==> config.mk <==
export PLATFORM = asap7
export DESIGN_NAME = hud_overlay
export DESIGN_NICKNAME = d
export VERILOG_FILES = /design/src/rtl/hud_overlay.sv
export SDC_FILE = /design/constraint.sdc
export NUM_CORES = 1
export LEC_CHECK = 0
export BUFFER_PORTS_ARGS = -buffer_cell BUFx2_ASAP7_75t_R
export CORE_ASPECT_RATIO = 0.5
export CORE_MARGIN = 1
export CORE_UTILIZATION = 55
export CORNER = WC
export CTS_CLUSTER_DIAMETER = 30
export CTS_CLUSTER_SIZE = 24
export DETAILED_ROUTE_END_ITERATION = 16
export PLACE_DENSITY = 0.74
export SLEW_MARGIN = 20
export SYNTH_ARGS = -nofsm -noshare
export SYNTH_HDL_FRONTEND = slang
export SYNTH_SLANG_ARGS = --single-unit
==> constraint.sdc <==
# times in ps, capacitances in fF
create_clock -name clk -period 2050 [get_ports clk]
set_input_delay 307.5 -clock clk [delete_from_list [all_inputs] [get_ports clk]]
set_output_delay 307.5 -clock clk [all_outputs]
set_load 10 [all_outputs]
==> src/rtl/hud_overlay.sv <==
// HUD/text overlay: score, high score, level, title, flashing prompt and end-of-game banners.
// Two-cycle pixel pipeline feeding an external glyph ROM; define HUD_HISCORE_EN to include the high score.
module hud_overlay #(
  parameter int          SCORE_DIGITS = 3,
  parameter int          FLASH_BITS   = 24,
  parameter logic [5:0]  FG_COLOR     = 6'b110000,
  parameter logic [5:0]  BG_COLOR     = 6'b000000,
  parameter int          X_LEFT       = 96,
  parameter int          X_RIGHT      = 544,
  parameter int          HUD_SCALE    = 2,
  parameter int          TITLE_SCALE  = 7,
  parameter int          BANNER_SCALE = 5
) (
  input  logic                      clk,
  input  logic                      rst_n,
  input  logic [1:0]                state,
  input  logic [3:0]                level,
  input  logic [9:0]                col_pos,
  input  logic [9:0]                row_pos,
  input  logic                      btn_up_tick,
  input  logic                      btn_down_tick,
  output logic [7:0]                glyph_char,
  output logic [9:0]                glyph_row,
  input  logic [7:0]                glyph_bits,
  output logic [5:0]                color,
  output logic [4*SCORE_DIGITS-1:0] score_bcd,
  output logic [4*SCORE_DIGITS-1:0] hiscore_bcd
);

  localparam int SW = 4 * SCORE_DIGITS;
  localparam logic [1:0] ST_MENU    = 2'd0;
  localparam logic [1:0] ST_PLAYING = 2'd1;
  localparam logic [1:0] ST_DEAD    = 2'd2;
  localparam logic [1:0] ST_WIN     = 2'd3;
  localparam logic [SW-1:0] ALL9 = {SCORE_DIGITS{4'h9}};

`ifdef HUD_HISCORE_EN
  localparam int SC_CHARS = 8 + 2 * SCORE_DIGITS;
`else
  localparam int SC_CHARS = 4 + SCORE_DIGITS;
`endif
  localparam int SC_X0 = X_LEFT + 5;
  localparam int SC_Y0 = 5;
  localparam int HUD_H = 8 * HUD_SCALE;
  localparam int LV_X0 = X_RIGHT - 5 - 5 * 8 * HUD_SCALE;
  localparam int TT_X0 = X_LEFT + 224 - 28 * TITLE_SCALE;
  localparam int TT_Y0 = 190 - 5 * TITLE_SCALE;
  localparam int PR_X0 = 320 - 11 * 8 * HUD_SCALE;
  localparam int PR_Y0 = 330;
  localparam int GO_X0 = 320 - (9 * 8 * BANNER_SCALE) / 2;
  localparam int YW_X0 = 320 - (7 * 8 * BANNER_SCALE) / 2;
  localparam int BN_Y0 = 180;

  localparam logic [191:0] S_TITLE  = {136'd0, "FROGGER"};
  localparam logic [191:0] S_PROMPT = {16'd0, "PRESS ANY KEY TO START"};
  localparam logic [191:0] S_OVER   = {120'd0, "GAME OVER"};
  localparam logic [191:0] S_WIN    = {136'd0, "YOU WIN"};
  localparam logic [31:0]  S_PTS    = "PTS:";
  localparam logic [31:0]  S_HI     = " HI:";
  localparam logic [31:0]  S_LVL    = "LVL:";

  function automatic logic in_box(input int c, input int r, input int x0, input int y0,
                                  input int w, input int h);
    return (c >= x0) && (c < x0 + w) && (r >= y0) && (r < y0 + h);
  endfunction

  function automatic logic [7:0] pick(input logic [191:0] s, input int n, input int idx);
    return s[8*(n-1-idx) +: 8];
  endfunction

  function automatic logic [SW-1:0] bcd_inc(input logic [SW-1:0] v);
    logic [SW-1:0] r;
    logic          cy;
    r  = v;
    cy = 1'b1;
    for (int i = 0; i < SCORE_DIGITS; i++) begin
      if (cy) begin
        if (r[4*i +: 4] == 4'd9) begin
          r[4*i +: 4] = 4'd0;
        end else begin
          r[4*i +: 4] = r[4*i +: 4] + 4'd1;
          cy = 1'b0;
        end
      end
    end
    return r;
  endfunction

  logic [9:0]            progress_q, progress_d;
  logic [SW-1:0]         score_q, score_d;
  logic [13:0]           score_bin_q, score_bin_d;
  logic [SW-1:0]         hiscore_q;
  logic [FLASH_BITS-1:0] flash_tmr_q, flash_tmr_d;
  logic                  flash_q, flash_d;
  logic                  prev_menu_q;

  function automatic logic [7:0] score_char(input int idx, input logic [SW-1:0] sc,
                                            input logic [SW-1:0] hi);
    logic [7:0] c;
    c = 8'h20;
    if (idx < 4)
      c = S_PTS[8*(3-idx) +: 8];
    else if (idx < 4 + SCORE_DIGITS)
      c = {4'h3, sc[4*(SCORE_DIGITS-1-(idx-4)) +: 4]};
    else if (idx < 8 + SCORE_DIGITS)
      c = S_HI[8*(7+SCORE_DIGITS-idx) +: 8];
    else
      c = {4'h3, hi[4*(SCORE_DIGITS-1-(idx-8-SCORE_DIGITS)) +: 4]};
    return c;
  endfunction

  function automatic logic [7:0] level_char(input int idx, input logic [3:0] lv);
    logic [7:0] c;
    if (idx < 4)
      c = S_LVL[8*(3-idx) +: 8];
    else if (lv < 4'd10)
      c = {4'h3, lv};
    else
      c = 8'h41 + {4'h0, lv - 4'd10};
    return c;
  endfunction

  always_comb begin
    progress_d = progress_q;
    if (state == ST_MENU)
      progress_d = '0;
    else if (state == ST_PLAYING && (btn_up_tick ^ btn_down_tick)) begin
      if (btn_up_tick)
        progress_d = progress_q + 10'd1;
      else if (progress_q != 10'd0)
        progress_d = progress_q - 10'd1;
    end

    score_d     = score_q;
    score_bin_d = score_bin_q;
    if (state == ST_MENU) begin
      score_d     = '0;
      score_bin_d = '0;
    end else if ({4'd0, progress_q} > score_bin_q && score_q != ALL9) begin
      score_d     = bcd_inc(score_q);
      score_bin_d = score_bin_q + 14'd1;
    end

    // Entering MENU restarts the blink with the prompt shown.
    flash_tmr_d = flash_tmr_q + 1'b1;
    flash_d     = flash_q;
    if (state == ST_MENU && !prev_menu_q) begin
      flash_tmr_d = '0;
      flash_d     = 1'b1;
    end else if (flash_tmr_q == '1) begin
      flash_d = ~flash_q;
    end
  end

  always_ff @(posedge clk or negedge rst_n) begin
    if (!rst_n) begin
      progress_q  <= '0;
      score_q     <= '0;
      score_bin_q <= '0;
      flash_tmr_q <= '0;
      flash_q     <= 1'b1;
      prev_menu_q <= 1'b0;
    end else begin
      progress_q  <= progress_d;
      score_q     <= score_d;
      score_bin_q <= score_bin_d;
      flash_tmr_q <= flash_tmr_d;
      flash_q     <= flash_d;
      prev_menu_q <= (state == ST_MENU);
    end
  end

`ifdef HUD_HISCORE_EN
  // Unsigned compare on packed BCD matches a most-significant-digit-first compare.
  always_ff @(posedge clk or negedge rst_n) begin
    if (!rst_n)
      hiscore_q <= '0;
    else if (score_q > hiscore_q)
      hiscore_q <= score_q;
  end
`else
  assign hiscore_q = '0;
`endif

  logic       hit_d, hit_q;
  logic [7:0] char_d, char_q;
  logic [9:0] row_d, row_q;
  logic [2:0] bit_d, bit_q;
  logic [5:0] color_q;
  int         cx, ry, lx, ly;

  always_comb begin
    cx     = int'(col_pos);
    ry     = int'(row_pos);
    lx     = 0;
    ly     = 0;
    hit_d  = 1'b0;
    char_d = 8'h00;
    if (in_box(cx, ry, SC_X0, SC_Y0, SC_CHARS * HUD_H, HUD_H)) begin
      lx = (cx - SC_X0) / HUD_SCALE;  ly = (ry - SC_Y0) / HUD_SCALE;
      char_d = score_char(lx / 8, score_q, hiscore_q);
      hit_d  = 1'b1;
    end else if (in_box(cx, ry, LV_X0, SC_Y0, 5 * HUD_H, HUD_H)) begin
      lx = (cx - LV_X0) / HUD_SCALE;  ly = (ry - SC_Y0) / HUD_SCALE;
      char_d = level_char(lx / 8, level);
      hit_d  = 1'b1;
    end else if (state == ST_MENU &&
                 in_box(cx, ry, TT_X0, TT_Y0, 56 * TITLE_SCALE, 8 * TITLE_SCALE)) begin
      lx = (cx - TT_X0) / TITLE_SCALE;  ly = (ry - TT_Y0) / TITLE_SCALE;
      char_d = pick(S_TITLE, 7, lx / 8);
      hit_d  = 1'b1;
    end else if (state == ST_MENU && flash_q &&
                 in_box(cx, ry, PR_X0, PR_Y0, 22 * HUD_H, HUD_H)) begin
      lx = (cx - PR_X0) / HUD_SCALE;  ly = (ry - PR_Y0) / HUD_SCALE;
      char_d = pick(S_PROMPT, 22, lx / 8);
      hit_d  = 1'b1;
    end else if (state == ST_DEAD &&
                 in_box(cx, ry, GO_X0, BN_Y0, 72 * BANNER_SCALE, 8 * BANNER_SCALE)) begin
      lx = (cx - GO_X0) / BANNER_SCALE;  ly = (ry - BN_Y0) / BANNER_SCALE;
      char_d = pick(S_OVER, 9, lx / 8);
      hit_d  = 1'b1;
    end else if (state == ST_WIN &&
                 in_box(cx, ry, YW_X0, BN_Y0, 56 * BANNER_SCALE, 8 * BANNER_SCALE)) begin
      lx = (cx - YW_X0) / BANNER_SCALE;  ly = (ry - BN_Y0) / BANNER_SCALE;
      char_d = pick(S_WIN, 7, lx / 8);
      hit_d  = 1'b1;
    end
    row_d = 10'(ly);
    bit_d = 3'd7 - 3'(lx);
  end

  always_ff @(posedge clk or negedge rst_n) begin
    if (!rst_n) begin
      hit_q   <= 1'b0;
      char_q  <= '0;
      row_q   <= '0;
      bit_q   <= '0;
      color_q <= BG_COLOR;
    end else begin
      hit_q   <= hit_d;
      char_q  <= char_d;
      row_q   <= row_d;
      bit_q   <= bit_d;
      color_q <= (hit_q && glyph_bits[bit_q]) ? FG_COLOR : BG_COLOR;
    end
  end

  assign glyph_char  = char_q;
  assign glyph_row   = row_q;
  assign color       = color_q;
  assign score_bcd   = score_q;
  assign hiscore_bcd = hiscore_q;

endmodule

==> run_results.csv <==
group,metric,value,unit
placement,port_buffers,61,
final_layout,fin_cells,1799,
timing,worst_slew_margin_rel,0.236,
global_routing,grt_pass1_vias,14007,
power,seqPwrFrac,0.198,
clock_tree,postCtsSetupRepairBufs,0,
logic_synthesis,synthArstFlopShare,1.00,
critical_path,worstPathRequired,2117,ps
global_routing,gr-total-overflow,0,
die,num_io_pins,86,
clock_tree,clk_pin_slew,23,ps
critical_path,crit_path_end_kind,"flop",
die,dieHeight,15.0,µm
final_layout,fillCellCount,1798,
critical_path,start_kind,"input pin",
route,drc,0,
power,ir_worst_vdd,0.000743,V
logic_synthesis,dominantRegCellSynth,"DFFASRHQNx1",
power,power,216,µW
logic_synthesis,avgSynthCellArea,0.114,µm²
power,p_comb_frac,0.670,
power,p_clk_frac,0.132,
clock_tree,worstSkewPairLatency,76,ps
route,avgRoutedWirePerCell,2.40,µm
route,antenna_left,0,
critical_path,slowest_stage,"OA211x2",
run,maxCapViolations,0,
critical_path,path_common_cell,"AO221x1",
power,switching_share,0.460,
timing,finalCriticalPeriod,1314,ps
power,power_switching,99.5,µW
critical_path,reg2reg_depth,15,
route,firstDrtPassIters,6,
timing,finalHoldViolations,0,
status,status,"finished clean",
critical_path,path_class,"in -> reg",
final_layout,antenna_cells,0,
clock_tree,ctsHoldBuffers,0,
logic_synthesis,synthDistinctLibCells,46,
logic_synthesis,yosys_warnings,1,
global_routing,grt_pass1_wl,6870,µm
placement,gp_congestion,0.636,
logic_synthesis,yosysSeqAreaShare,0.157,
timing,setup_viol,0,
timing,skew,4.82,ps
clock_tree,cts.sinks,77,
timing,holdWs,82.1,ps
route,first_iter_violations,477,
clock_tree,h-tree-depth,3,
final_layout,final_util,0.581,
timing,drv_slew,0,
route,wl,4320,µm
die,rows,47,
timing,setup_tns,0,ps
power,static-leakage-power,1.98,µW
critical_path,cp.arrival,1381,ps
die,dieArea,421,µm²
final_layout,final_cell_mix,"AO21x1, NAND2x1, INVx1",
clock_tree,clockRootBuffer,"BUFx8",
final_layout,final_nets,1716,
route,routed_via_density,8.80,
final_layout,drive_gt1_frac,0.311,
placement,dp_hpwl,3400,µm
die,core_area,330,µm²
clock_tree,clock_path_buffers,2,
placement,dp_cells,1783,
route,vias,15835,
final_layout,final_common_cell,"AO21x1",
timing,worst_pin_slew,244,ps
worst_hold_path,holdCritPathClass,"reg -> reg",
timing,fmax,761,MHz
critical_path,cp_cell_sequence,"BUFx2, OA211x2, OAI21x1, AO21x1, XNOR2x2, AND4x1, AO221x1, AO221x1, XNOR2x2, AO21x1, AO221x1, OR2x2, OA211x2, OR5x1, AND4x1, OA21x2",
global_routing,grt_util_all_layers,0.120,
power,powerDensity,1130,nW/µm²
die,start_util,0.565,
power,p_int,115,µW
clock_tree,cts_buffers,9,
final_layout,area_delta_synth_final,2.78,%
clock_tree,cts_tree,"done",
logic_synthesis,synth_cells,1631,
worst_hold_path,min_delay_path_depth,1,
logic_synthesis,synthesis.area,186,µm²
die,fp.dieW,28.0,µm
critical_path,cp_max_fo,35,
global_routing,grt_max_degree,48,
clock_tree,cts_resized,0,
timing,fin_crit_sh,0.641,
critical_path,r2r_slack,1055,ps
timing,rsz0062_at_grt,"false",
logic_synthesis,synth-seq-cells,77,
critical_path,cpPeakStageDelay,152,ps
## routing by layer
| metal | vias to the layer above | track usage | routed length, µm |
|---|---|---|---|
| M1 | 5887 | - | - |
| M2 | 8618 | 0.291 | 1570 |
| M3 | 1208 | 0.246 | 2140 |
| M4 | 122 | 0.0259 | 522 |
| M5 | 0 | 0.0161 | 96 |
| M6 | 0 | 0 | 0 |
| M7 | - | 0 | 0 |
## path summary, 6_finish.rpt
| path | startpoint | end |
|---|---|---|
| min | hit_q | color[4] |
| min in group asynchronous | rst_n | flash_tmr_q[11] |
| max | col_pos[4] | bit_q[0] |
| min reg2reg | hit_q | color[4] |
| max reg2reg | flash_tmr_q[0] | flash_tmr_q[23] |
| max in group asynchronous | rst_n | flash_q |
## cells by family after synthesis
logic type,after synthesis,synth area share
XOR/XNOR,103,0.0888
adder cells (fa/ha/maj),12,0.00924
buffers and inverters,246,0.0802
flip-flops,77,0.157
AND/OR/NAND/NOR,672,0.337
other,2,0.000470
AO/OA/AOI/OAI,519,0.328
## through the flow
step / cell area [µm²] / setup WS, ps
6_report: 191 / 736
5_1_grt: 191 / 721
4_1_cts: 191 / 752
3_5_place_dp: 189 / 670
3_3_place_gp: 189 / 700
2_1_floorplan: 191 / 877
## worst max-delay path, delay by kind of cell
kind	cells	cell delay [ps]
AOI/OAI and AO/OA	9	615
xor gates and xnor gates	2	149
buffers and inverters	1	90
and+or+nand+nor	4	204
## power by group through the flow
stage                     Sequential, µW  Clock (µW)  Combinational [µW]
final                               42.9        28.5                 145
after global routing                43.5        30.1                 150
after CTS                           42.8        29.0                 144
after detailed placement            43.2           0                 143
after global placement              43.1           0                 140
after floorplan                     38.9           0                 135
## registers in the layout, summed over array words and instances (netlist names)
signal / flops
bit_q: 3
color: 1
flash_q: 1
flash_tmr_q: 24
glyph_char: 7
glyph_row: 3
hit_q: 1
prev_menu_q: 1
progress_q: 10
score_bcd: 12
score_bin_q: 14
## cells in the mapped netlist (16+ instances only)
cell type,n,area share
OR3x1,103,0.048
AO32x1,23,0.014
OR2x2,52,0.024
AOI211x1,20,0.019
OA21x2,98,0.054
DFFASRHQNx1,77,0.16
OR4x1,35,0.019
AND3x1,100,0.047
XOR2x2,21,0.018
OAI21x1,49,0.031
BUFx2,113,0.044
NOR3x1,20,0.017
AO221x1,26,0.020
NAND2x1,118,0.055
BUFx3,16,0.0075
AOI21x1,40,0.025
AND4x1,34,0.019
OR5x1,17,0.011
AO21x1,146,0.069
OA211x2,40,0.025
NOR2x1,76,0.036
XNOR2x2,81,0.070
AND2x2,98,0.046
INVx1,115,0.027
## area by class of cell
cell class,count,area (µm²),area share
clock inverters,4,0.365,0.00190
tie cells,101,4.42,0.0231
inverters,115,5.03,0.0263
clock buffers,12,2.03,0.0106
repair buffers,66,4.91,0.0257
well taps,118,3.44,0.0180
flip-flops and latches,77,29.2,0.152
multi-input cells,1306,142,0.742
Power figures use the tool's default switching activity.
